$ cat config.mk
export PLATFORM = asap7
export DESIGN_NAME = alarm_ctrl
export DESIGN_NICKNAME = d
export VERILOG_FILES = /design/src/rtl/alarm_ctrl.sv
export SDC_FILE = /design/constraint.sdc
export NUM_CORES = 1
export LEC_CHECK = 0
export ABC_AREA = 1
export BUFFER_PORTS_ARGS = -buffer_cell BUFx2_ASAP7_75t_R
export CAP_MARGIN = 20
export CORE_MARGIN = 0.5
export CORE_UTILIZATION = 40
export CORNER = WC
export DETAILED_ROUTE_END_ITERATION = 10
export GPL_TIMING_DRIVEN = 0
export HOLD_SLACK_MARGIN = 8.0
export PLACE_DENSITY = 0.67
export SYNTH_ARGS = -nofsm -noshare
export SYNTH_HDL_FRONTEND = slang
export SYNTH_SLANG_ARGS = --single-unit
$ cat constraint.sdc
# times in ps, capacitances in fF
create_clock -name clk -period 420 [get_ports clk]
set_clock_uncertainty 10 [all_clocks]
set_input_delay 21 -clock clk [delete_from_list [all_inputs] [get_ports clk]]
set_output_delay 21 -clock clk [all_outputs]
set_load 5 [all_outputs]
$ cat src/rtl/alarm_ctrl.sv
// Alarm ring-session sequencer on the 1 Hz clock: turns the minute-long time
// match into one ring session with stop, limited snooze, auto-timeout and day mask.
module alarm_ctrl #(
  parameter int unsigned SNOOZE_MIN = 9,
  parameter int unsigned RING_SEC   = 60,
  parameter int unsigned MAX_SNOOZE = 3,
  parameter logic [6:0]  DAY_MASK   = 7'b0011111
) (
  input  logic       clk,
  input  logic       rst,
  input  logic       alarm_match,
  input  logic       alarm_on,
  input  logic       min_tick,
  input  logic [2:0] day,
  input  logic       snooze_btn,
  input  logic       stop_btn,
  output logic       buzz,
  output logic [1:0] state,
  output logic [5:0] snooze_left,
  output logic [2:0] snooze_cnt
);

  localparam int unsigned RING_W = 8;
  localparam int unsigned LEFT_W = 6;
  localparam int unsigned CNT_W  = 3;

  // Day 7 does not exist; the extra zero bit masks it.
  localparam logic [7:0] DAY_MASK_EXT = {1'b0, DAY_MASK};

  typedef enum logic [1:0] {
    ST_IDLE   = 2'd0,
    ST_RING   = 2'd1,
    ST_SNOOZE = 2'd2,
    ST_DONE   = 2'd3
  } state_t;

  state_t              r_state;
  state_t              w_state_nxt;
  logic [RING_W-1:0]   r_ring_cnt;
  logic [RING_W-1:0]   w_ring_cnt_nxt;
  logic [LEFT_W-1:0]   r_snooze_left;
  logic [LEFT_W-1:0]   w_snooze_left_nxt;
  logic [CNT_W-1:0]    r_snooze_cnt;
  logic [CNT_W-1:0]    w_snooze_cnt_nxt;
  logic                r_buzz;
  logic                w_day_ok;

  assign w_day_ok = DAY_MASK_EXT[day];

  // State and counter registers
  always_ff @(posedge clk or negedge rst) begin
    if (!rst) begin
      r_state       <= ST_IDLE;
      r_ring_cnt    <= '0;
      r_snooze_left <= '0;
      r_snooze_cnt  <= '0;
      r_buzz        <= 1'b0;
    end else begin
      r_state       <= w_state_nxt;
      r_ring_cnt    <= w_ring_cnt_nxt;
      r_snooze_left <= w_snooze_left_nxt;
      r_snooze_cnt  <= w_snooze_cnt_nxt;
      r_buzz        <= (w_state_nxt == ST_RING);
    end
  end

  // Next-state and counter update
  always_comb begin
    w_state_nxt       = r_state;
    w_ring_cnt_nxt    = r_ring_cnt;
    w_snooze_left_nxt = r_snooze_left;
    w_snooze_cnt_nxt  = r_snooze_cnt;

    case (r_state)
      ST_IDLE: begin
        if (alarm_match && alarm_on && w_day_ok) begin
          w_state_nxt      = ST_RING;
          w_ring_cnt_nxt   = '0;
          w_snooze_cnt_nxt = '0;
        end
      end

      ST_RING: begin
        if (stop_btn || !alarm_on) begin
          w_state_nxt = ST_DONE;
        end else if (snooze_btn) begin
          // Snooze past the session limit acts as a dismiss.
          if (r_snooze_cnt < CNT_W'(MAX_SNOOZE)) begin
            w_state_nxt       = ST_SNOOZE;
            w_snooze_left_nxt = LEFT_W'(SNOOZE_MIN);
            w_snooze_cnt_nxt  = r_snooze_cnt + CNT_W'(1);
          end else begin
            w_state_nxt = ST_DONE;
          end
        end else if (r_ring_cnt == RING_W'(RING_SEC - 1)) begin
          w_state_nxt = ST_DONE;
        end else begin
          w_ring_cnt_nxt = r_ring_cnt + RING_W'(1);
        end
      end

      ST_SNOOZE: begin
        if (stop_btn || !alarm_on) begin
          w_state_nxt = ST_DONE;
        end else if (min_tick) begin
          // Expiry rings regardless of day or match.
          if (r_snooze_left == LEFT_W'(1)) begin
            w_state_nxt       = ST_RING;
            w_ring_cnt_nxt    = '0;
            w_snooze_left_nxt = '0;
          end else if (r_snooze_left > LEFT_W'(1)) begin
            w_snooze_left_nxt = r_snooze_left - LEFT_W'(1);
          end
        end
      end

      ST_DONE: begin
        if (!alarm_match) begin
          w_state_nxt = ST_IDLE;
        end
      end

      default: begin
        w_state_nxt = ST_IDLE;
      end
    endcase
  end

  assign buzz        = r_buzz;
  assign state       = r_state;
  assign snooze_left = r_snooze_left;
  assign snooze_cnt  = r_snooze_cnt;

endmodule

==> reports/results.ini, run 1 <==
[power]
switching_share_pct = 50.72
power.sequential.fraction_pct = 26.9
peakVddDrop_mv = 1.904
comb_power_share_pct = 65.4
internal_power_uw = 117.7
clockPowerShare_pct = 7.7
p_switching_uw = 121.4
cellPowerDensity_mw_per_mm2 = 9267
total_leakage_power_uw = 0.2547

[die]
fp.coreArea_sq_um = 50.04
std_cell_rows = 26
fp.dieArea_sq_um = 66.90
die_x_um = 8.179
die_height_um = 8.179
initial_utilization_pct = 41.20
io-pin-count = 22

[sta]
holdWs_ps = 15.90
count_of_endpoints_failing_setup_in_the_final_report = 0
final_hold_viol_count = 0
grt_setup_unrepaired = no
maxClockFrequency_mhz = 2486
worstMarginPinSlew_ps = 133.3
finalCriticalPeriod_ps = 402.3
maxSlewHeadroom_pct = 58.33
timing_max_transition_violations_final = 0
finalWorstSetupSlack_ps = 17.68
finalSetupTns_ps = 0
post-route-period-util_pct = 95.79

[logic_synthesis]
synth_cells = 153
synth.yosys.warnings = 1
synthFlopType = DFFASRHQNx1_ASAP7_75t_R
postSynthRegisterBits = 20
synth_area_per_cell_sq_um = 0.1347
synth.lib_cells_used.distinct = 27
synthesis.area_sq_um = 20.62
post-synth-top-area-cell = DFFASRHQNx1_ASAP7_75t_R
ys_seq_area_share_pct = 36.78
asyncSetResetFlopFracSynth_pct = 100.0
synth_largest_type_area_fraction_pct = 36.78
post_synth_main_area_contributors = DFFASRHQNx1_ASAP7_75t_R 37%, OAI21x1_ASAP7_75t_R 11%, NAND3x1_ASAP7_75t_R 7.0%, NOR2x1_ASAP7_75t_R 5.9%, INVx1_ASAP7_75t_R 4.9%

[setup_path]
critical-path-max-stage-delay_ps = 100
cell_family_contributing_the_most_delay_on_the_critical_path = simple AND/OR/NAND/NOR gates
crit_path_start_kind = flop
crit_chain = BUFx6f -> INVx5 -> NAND2x2 -> OR3x1 -> AOI21x1 -> BUFx3 -> NAND3x1 -> OAI21x1
worst_ep_arrival_time_ps = 434
path_class = flop to flop
critical_path_buffer_and_inverter_count = 3
worst_ep_required_time_ps = 451
cp_slowest_cell = DFFASRHQNx1_ASAP7_75t_R
timing.critical_path.to_type = flop
timing.critical_path.fanout_max = 5

[finish]
finish.utilization_pct = 51.60
synthToLayoutAreaGrowth_pct = 25.25
final-instance-count-excl-fill = 261
finalNetCount = 221
mostFrequentLayoutCell = BUFx2_ASAP7_75t_R
final_layout_size_suffix_gt1_share_pct = 30.14
mostFrequentLayoutCells = 34 x BUFx2_ASAP7_75t_R, 23 x INVx1_ASAP7_75t_R, 20 x OAI21x1_ASAP7_75t_R, 20 x DFFASRHQNx1_ASAP7_75t_R, 20 x TIEHIx1_ASAP7_75t_R
insertedDiodeCount = 0

[detailed_routing]
first_pass_iters = 2
routed-wl-m3_um = 161
vias = 1437
drt-vias-per-instance = 5.506
drt.antenna.violating_nets = 0
m2_wirelength_um = 148
routed-wl-m4_um = 23
totalWireLength_um = 342
drt-initial-drc-count = 16
drcViolationCount = 0
avgRoutedWirePerCell_um = 1.310

[cts]
ctsLongestPathBuffers = 2
ctsHtreeMaxLevel = 1
tritoncts_num_sinks = 20
cts-root-buf = BUFx2_ASAP7_75t_R
cts_inserted_buffers = 3
cts.clk_slew.worst_paths_ps = 53
cts_tree = built
post_cts_resize_count = 0
insertion_delay_ps = 68

[global_route]
number_of_global_route_vias_before_repair = 1401
gr-usage-all-layers_pct = 6.862
grt_first_pass_wirelength_um = 584
grt_max_degree = 21
global_route.overflow_total = 0

[place]
place.gp.congestion = 0.5090
dp_hpwl_um = 267
io_port_bufs = 21
pre_cts_slack_ps = -42.31
inst_count_dp = 245

[worst_hold_path]
worstHoldPathType = input port to flop

[run_status]
status = completed

[run]
maxCapViolCount = 0

-- registers in the layout, indices dropped and copies added (netlist names) --
name and cells:
buzz 1, r_ring_cnt 8, snooze_cnt 3, snooze_left 6, state 2
-- Yosys cell counts (2+ instances only) --
library cell	instances
OR3x1_ASAP7_75t_R	6
OAI21x1_ASAP7_75t_R	20
AND2x2_ASAP7_75t_R	6
XOR2x2_ASAP7_75t_R	2
AND4x1_ASAP7_75t_R	2
OR4x1_ASAP7_75t_R	2
NAND3x1_ASAP7_75t_R	9
AND3x1_ASAP7_75t_R	6
NOR2x1_ASAP7_75t_R	14
DFFASRHQNx1_ASAP7_75t_R	20
OA21x2_ASAP7_75t_R	3
NOR2x2_ASAP7_75t_R	2
AOI21x1_ASAP7_75t_R	8
INVx2_ASAP7_75t_R	2
NAND2x1_ASAP7_75t_R	9
NAND2x2_ASAP7_75t_R	4
AO21x1_ASAP7_75t_R	6
INVx1_ASAP7_75t_R	23
-- per-stage QoR --
| stage | total power, uW | instance area (sq um) |
|---|---|---|
| 2_1_floorplan | 185.8 | 21.45 |
| 3_3_place_gp | 209.2 | 24.49 |
| 3_5_place_dp | 210.1 | 24.49 |
| 4_1_cts | 236.3 | 25.52 |
| 5_1_grt | 249.8 | 25.82 |
| 6_report | 239.3 | 25.82 |
-- worst paths after layout --
check                                                from                         end  slack (ps)  depth (start not counted)
min in group asynchronous                             rst   r_ring_cnt[3]$_DFFE_PN0P_          20                          4
worst max register to register         state[1]$_DFF_PN0_  snooze_left[2]$_DFFE_PN0P_          18                          8
worst max-delay path                   state[1]$_DFF_PN0_  snooze_left[2]$_DFFE_PN0P_          18                          8
worst min register to register  r_ring_cnt[3]$_DFFE_PN0P_   r_ring_cnt[3]$_DFFE_PN0P_          74                          1
worst min-delay path                               day[2]   snooze_cnt[1]$_DFFE_PN0P_          16                          4
max in group asynchronous                             rst  snooze_left[1]$_DFFE_PN0P_         339                          4
-- worst reg2reg max path, stage delays in order, from the launching register on --
cell and delay, ps:
DFFASRHQNx1_ASAP7_75t_R 100, BUFx6f_ASAP7_75t_R 40, INVx5_ASAP7_75t_R 17, NAND2x2_ASAP7_75t_R 22, OR3x1_ASAP7_75t_R 69, AOI21x1_ASAP7_75t_R 48
BUFx3_ASAP7_75t_R 41, NAND3x1_ASAP7_75t_R 16, OAI21x1_ASAP7_75t_R 15
-- layout make-up --
type | count | area, sq um
buffer | 1 | 0.1458
sequential | 20 | 7.582
inverter | 29 | 1.502
multi-input combinational | 102 | 11.34
fill | 303 | 24.22
timing repair buffer | 34 | 2.639
tap | 52 | 1.516
clock buffer | 3 | 0.2187
tie | 20 | 0.8748
-- power groups by stage --
stage	sequential [uW]	clock, uW	combinational (uW)
2_1_floorplan	67.0	0	119
3_3_place_gp	68.7	0	141
3_5_place_dp	68.8	0	141
4_1_cts	64.6	19.2	152
5_1_grt	65.6	20.2	164
6_report	64.4	18.5	156
-- kinds of logic after synthesis --
family | synth area share [%]
AOI/OAI and AO/OA | 19.87
buffers and inverters | 7.992
DFF | 36.78
and+or+nand+nor | 32.81
other | 0.2122
xor gates and xnor gates | 2.334
-- per-layer routing --
metal  global-route usage (%)  share of wire [%]  vias up
M4                      1.243                6.7       13
M3                      12.82                 47       62
M1                          -                  -      587
M5                      2.277                2.6        0
M6                          0                  0        0
M7                          0                  0        -
M2                      17.27                 43      775
-- timing repair --
action                     in CTS  in global routing
hold endpoints to repair       20                  0
hold buffers                    3                  0
pin swaps                       2                  1
setup buffers                   6                  4
setup endpoints to repair      15                  9
(Power assumes the default switching activity.)
==> inputs of run 2 (changes only) <==
- CORE_UTILIZATION: 40 -> 34
- PLACE_DENSITY: 0.67 -> 0.6
- SKIP_CTS_REPAIR_TIMING: not set -> 1
==> run 2 against run 1 <==
  * First-iteration DRC count is 31% lower
  * Largest power group unchanged
  * Core utilization shrank 6.7 points
  * Sequential cell count did not move
  * Global-route usage decreased by 1.0 points
==> reports/results.ini, run 2 (synthesized netlist as in run 1, its figures left out) <==
[cts]
cts_tree = built
cts.clk_slew.worst_paths_ps = 54  ; +2 ps
ctsLongestPathBuffers = 2  ; unchanged
cts-root-buf = BUFx2_ASAP7_75t_R
tritoncts_num_sinks = 20  ; unchanged
cts_inserted_buffers = 3  ; unchanged
ctsHtreeMaxLevel = 1  ; unchanged
insertion_delay_ps = 69  ; about the same

[run_status]
status = completed

[detailed_routing]
totalWireLength_um = 351  ; +2.6%
m2_wirelength_um = 149  ; +0.68%
drt-vias-per-instance = 5.430  ; -1.4%
routed-wl-m4_um = 11  ; -52%
routed-wl-m3_um = 180  ; +12%
first_pass_iters = 2  ; unchanged
drt.antenna.violating_nets = 0  ; unchanged
drt-initial-drc-count = 11  ; -5
avgRoutedWirePerCell_um = 1.300  ; -0.79%
vias = 1466  ; +2.0%
drcViolationCount = 0  ; unchanged

[finish]
synthToLayoutAreaGrowth_pct = 27.16
final_layout_size_suffix_gt1_share_pct = 31.78  ; +1.6 points
largest_reg_flops = 8  ; unchanged
finalInstanceArea_sq_um = 26.21  ; +1.5%
final-seq-area_sq_um = 7.582  ; unchanged
multiInputGateArea_sq_um = 11.34  ; unchanged
mostFrequentLayoutCells = 41 x BUFx2_ASAP7_75t_R, 23 x INVx1_ASAP7_75t_R, 20 x OAI21x1_ASAP7_75t_R, 20 x DFFASRHQNx1_ASAP7_75t_R, 20 x TIEHIx1_ASAP7_75t_R
final-instance-count-excl-fill = 270  ; +3.4%
largest-register = r_ring_cnt
finalNetCount = 226  ; +2.3%
nFillCells = 361  ; +19%
insertedDiodeCount = 0  ; unchanged
mostFrequentLayoutCell = BUFx2_ASAP7_75t_R

[power]
cellPowerDensity_mw_per_mm2 = 9150  ; -1.3%
peakVddDrop_mv = 1.950  ; +2.4%
total_leakage_power_uw = 0.2595  ; +1.9%

[setup_path]
cp_slowest_cell = DFFASRHQNx1_ASAP7_75t_R
crit_chain = INVx1 -> AND4x1 -> NAND2x1 -> AOI21x1 -> INVx4 -> BUFx2 -> NAND3x1 -> OAI21x1
critical-path-max-stage-delay_ps = 127  ; +27 ps
timing.critical_path.fanout_max = 5  ; unchanged
critical_path_buffer_and_inverter_count = 3  ; unchanged
worst_ep_arrival_time_ps = 468  ; +34 ps
cell_family_contributing_the_most_delay_on_the_critical_path = flip-flops
timing.critical_path.to_type = flop
crit_path_start_kind = flop
path_class = flop to flop
worst_ep_required_time_ps = 475  ; +24 ps

[global_route]
grt_max_degree = 21  ; unchanged
gr-usage-all-layers_pct = 5.815  ; -1.0 points
grt_first_pass_wirelength_um = 558  ; -4.5%
global_route.overflow_total = 0  ; unchanged
number_of_global_route_vias_before_repair = 1276  ; -8.9%

[die]
die_x_um = 8.786  ; +7.4%
die_height_um = 8.786  ; +7.4%
std_cell_rows = 28  ; +7.7%
fp.dieArea_sq_um = 77.19  ; +15%
initial_utilization_pct = 35.31  ; -5.9 points
io-pin-count = 22  ; unchanged
fp.coreArea_sq_um = 58.38  ; +17%

[place]
dp_hpwl_um = 272  ; +1.9%
io_port_bufs = 21  ; unchanged
post_dp_cell_area_sq_um = 24.61  ; +0.48%
place.gp.congestion = 0.4844  ; -4.8%
inst_count_dp = 249  ; +1.6%

[worst_hold_path]
worstHoldPathType = input port to flop

[sta]
post-route-period-util_pct = 98.35  ; +2.6 points
final_hold_viol_count = 0  ; unchanged
timing_max_transition_violations_final = 0  ; unchanged
finalCriticalPeriod_ps = 413.1  ; +10.76 ps
maxSlewHeadroom_pct = 55.15  ; -3.2 points
count_of_endpoints_failing_setup_in_the_final_report = 0  ; unchanged
maxClockFrequency_mhz = 2421  ; -2.6%
worstMarginPinSlew_ps = 143.5  ; +10.17 ps

[run]
maxCapViolCount = 0  ; unchanged

## run 2: worst register-to-register path: cells and delay by family (launching register included)
kind / cells / stage delay, ps
AOI/OAI and AO/OA: 2 / 66
buffers and inverters: 3 / 104
DFF: 1 / 127
and+or+nand+nor: 3 / 102
## run 2: report_power, final
group | switching (uW) | total, uW | internal (uW)
clock | 13.3 | 19.1 | 5.80
sequential | 11.9 | 64.8 | 52.9
combinational | 97.4 | 156 | 58.3
total | 123 | 240 | 117
## run 2: metrics by stage
stage	setup slack [ps]	utilization, %	hold WS, ps	total power (uW)	setup TNS [ps]
detailed placement	-46.92	42.16	41.70	210.5	-248.0
floorplan	-22.34	-	-17.25	185.8	-109.0
global placement	-43.07	42.16	42.38	209.7	-225.9
global route	-2.391	44.91	13.22	249.9	-3.660
finish	6.920	44.91	11.61	239.9	0
CTS	-52.79	42.53	-46.47	229.0	-296.7
## run 2: area by class of cell
type | instances | share of cell area [%]
clock buffers | 3 | 0.8343
repair buffers | 39 | 11.12
tie cells | 20 | 3.337
plain buffers | 1 | 0.5562
multi-input cells | 102 | 43.27
well taps | 56 | 6.229
inverters | 29 | 5.729
flip-flops and latches | 20 | 28.92
## run 2: metal layers
layer / share of wire [%] / up-vias / global-route usage, %
M2: 42 / 809 / 13.40
M1: - / 597 / -
M3: 51 / 45 / 11.71
M4: 3.1 / 15 / 0.9135
M6: 0 / 0 / 0
M5: 2.8 / 0 / 2.190
M7: 0 / - / 0
## run 2: final timing paths
check / from / endpoint / slack [ps] / cells past startpoint
max in group asynchronous: rst / r_ring_cnt[1]$_DFFE_PN0P_ / 336 / 4
worst min-delay path: day[2] / snooze_cnt[1]$_DFFE_PN0P_ / 12 / 4
worst max register to register: r_ring_cnt[4]$_DFFE_PN0P_ / r_ring_cnt[1]$_DFFE_PN0P_ / 7 / 8
worst max-delay path: r_ring_cnt[4]$_DFFE_PN0P_ / r_ring_cnt[1]$_DFFE_PN0P_ / 7 / 8
worst min register to register: r_ring_cnt[3]$_DFFE_PN0P_ / r_ring_cnt[3]$_DFFE_PN0P_ / 73 / 1
min in group asynchronous: rst / snooze_left[1]$_DFFE_PN0P_ / 22 / 4
==> inputs of run 3 (changes only) <==
- PLACE_DENSITY: 0.6 -> 0.59
- SETUP_SLACK_MARGIN: not set -> 15.0
==> run 3 against run 2 <==
  * Clock power up 36%
  * Power increased by 3.9%
  * Via count is 2.1% higher
  * Global-route usage up 0.25 points
  * Critical path type unchanged
  * Critical endpoint is now snooze_left[0]$_DFFE_PN0P_
  * Largest cell class unchanged
  * Largest power group unchanged
==> reports/results.ini, run 3 (synthesized netlist as in run 1, its figures left out) <==
[detailed_routing]
drcViolationCount = 0  ; unchanged
routed-wl-m4_um = 25  ; +130%
totalWireLength_um = 359  ; +2.3%
first_pass_iters = 2  ; unchanged
avgRoutedWirePerCell_um = 1.310  ; +0.79%
routed-wl-m3_um = 179  ; -0.56%
drt-vias-per-instance = 5.464  ; +0.62%
drt-initial-drc-count = 3  ; -8
drt.antenna.violating_nets = 0  ; unchanged
m2_wirelength_um = 147  ; -1.3%
vias = 1497  ; +2.1%

[power]
post-layout-total-power_uw = 249.2  ; +3.9%
cellPowerDensity_mw_per_mm2 = 9364  ; +2.3%
total_leakage_power_uw = 0.2651  ; +2.2%
peakVddDrop_mv = 2.431  ; +25%

[sta]
count_of_endpoints_failing_setup_in_the_final_report = 0  ; unchanged
maxClockFrequency_mhz = 2500  ; +3.3%
worstMarginPinSlew_ps = 140.7  ; -2.840 ps
post-route-period-util_pct = 95.22  ; -3.1 points
timing_max_transition_violations_final = 0  ; unchanged
final_hold_viol_count = 0  ; unchanged
grt_setup_unrepaired = no
maxSlewHeadroom_pct = 56.04  ; +0.89 points
finalSetupTns_ps = 0  ; unchanged
finalCriticalPeriod_ps = 399.9  ; -13.15 ps

[setup_path]
timing.critical_path.to_type = flop
crit_chain = BUFx6f -> INVx5 -> NAND2x2 -> OR3x1 -> AOI21x1 -> NOR2x2 -> OAI21x1
worst_ep_required_time_ps = 455  ; -20 ps
worst_ep_arrival_time_ps = 435  ; -33 ps
critical_r2r_launch = state[1]$_DFF_PN0_
critical-path-max-stage-delay_ps = 104  ; -23 ps
r2r_slack_ps = 20  ; +13 ps
path_class = flop to flop
r2r_cells = 7  ; -1
cp_slowest_cell = DFFASRHQNx1_ASAP7_75t_R
crit_path_start_kind = flop
timing.critical_path.fanout_max = 6  ; +1
worstReg2RegEnd = snooze_left[0]$_DFFE_PN0P_

[run_status]
status = completed

[cts]
tritoncts_num_sinks = 20  ; unchanged
cts.clk_slew.worst_paths_ps = 59  ; +5 ps
cts_tree = built
ctsLongestPathBuffers = 2  ; unchanged
insertion_delay_ps = 71  ; +2 ps
cts_inserted_buffers = 3  ; unchanged
cts-root-buf = BUFx2_ASAP7_75t_R
ctsHtreeMaxLevel = 1  ; unchanged

[die]
die_x_um = 8.786  ; unchanged
fp.coreArea_sq_um = 58.38  ; unchanged
std_cell_rows = 28  ; unchanged
io-pin-count = 22  ; unchanged
fp.dieArea_sq_um = 77.19  ; unchanged
die_height_um = 8.786  ; unchanged
initial_utilization_pct = 35.31  ; unchanged

[finish]
finalNetCount = 229  ; +1.3%
finalInstanceArea_sq_um = 26.61  ; +1.5%
largest_reg_flops = 8  ; unchanged
insertedDiodeCount = 0  ; unchanged
final_layout_size_suffix_gt1_share_pct = 33.03  ; +1.3 points
synthToLayoutAreaGrowth_pct = 29.07
mostFrequentLayoutCell = BUFx2_ASAP7_75t_R
largest-register = r_ring_cnt
mostFrequentLayoutCells = 44 x BUFx2_ASAP7_75t_R, 23 x INVx1_ASAP7_75t_R, 20 x OAI21x1_ASAP7_75t_R, 20 x DFFASRHQNx1_ASAP7_75t_R, 20 x TIEHIx1_ASAP7_75t_R
finish.utilization_pct = 45.58  ; +0.67 points

[place]
io_port_bufs = 21  ; unchanged
post_dp_cell_area_sq_um = 24.61  ; unchanged
place.gp.congestion = 0.5219  ; +7.7%
dp_hpwl_um = 270.3  ; -0.62%

[global_route]
grt_first_pass_wirelength_um = 595  ; +6.6%
global_route.overflow_total = 0  ; unchanged
number_of_global_route_vias_before_repair = 1395  ; +9.3%
gr-usage-all-layers_pct = 6.063  ; +0.25 points
grt_max_degree = 21  ; unchanged

[worst_hold_path]
worstHoldPathType = input port to asynchronous set/reset pin

[run]
maxCapViolCount = 0  ; unchanged

-- run 3: power breakdown --
group          switching [uW]  internal [uW]
clock                    14.0           12.0
sequential               10.7           52.9
combinational            99.3           60.0
total                     124            125
-- run 3: stage by stage --
stage	std cells	setup WS, ps	hold WS, ps
floorplan	172	-20.22	-17.25
global placement	249	-38.41	42.64
global route	274	11.97	16.72
detailed placement	249	-40.44	41.91
finish	274	20.07	13.94
CTS	253	-49.61	-50.65
-- run 3: worst max path at each step --
stage	startpoint	to	slack [ps]	cells after the start
final	state[1]$_DFF_PN0_	snooze_left[0]$_DFFE_PN0P_	20	7
after CTS	r_ring_cnt[4]$_DFFE_PN0P_	r_ring_cnt[0]$_DFFE_PN0P_	-50	8
after global placement	r_ring_cnt[0]$_DFFE_PN0P_	r_ring_cnt[0]$_DFFE_PN0P_	-38	8
after detailed placement	r_ring_cnt[0]$_DFFE_PN0P_	r_ring_cnt[0]$_DFFE_PN0P_	-40	8
after global routing	state[1]$_DFF_PN0_	snooze_left[0]$_DFFE_PN0P_	12	8
after floorplan	state[1]$_DFF_PN0_	r_ring_cnt[0]$_DFFE_PN0P_	-20	8
-- run 3: area by class of cell --
type / count / area, sq um
flip-flops and latches: 20 / 7.582
tie cells: 20 / 0.8748
plain buffers: 1 / 0.1458
repair buffers: 42 / 3.135
inverters: 29 / 1.502
multi-input cells: 102 / 11.34
clock buffers: 4 / 0.3937
fillers: 315 / 31.77
well taps: 56 / 1.633
-- run 3: worst max-delay path, delay by kind of cell, from the launching register on --
family	cells	cell delay (ps)
AO/OA/AOI/OAI	2	74
flip-flops	1	104
buffers and inverters	2	53
AND/OR/NAND/NOR	3	133
-- run 3: layer usage --
metal  global-route usage (%)  share of wire (%)  up-vias
M6                          0                  0        0
M7                          0                  0        -
M3                      11.92                 50       61
M4                      2.149                7.0       12
M5                      1.123                1.9        0
M1                          -                  -      604
M2                      14.25                 41      820
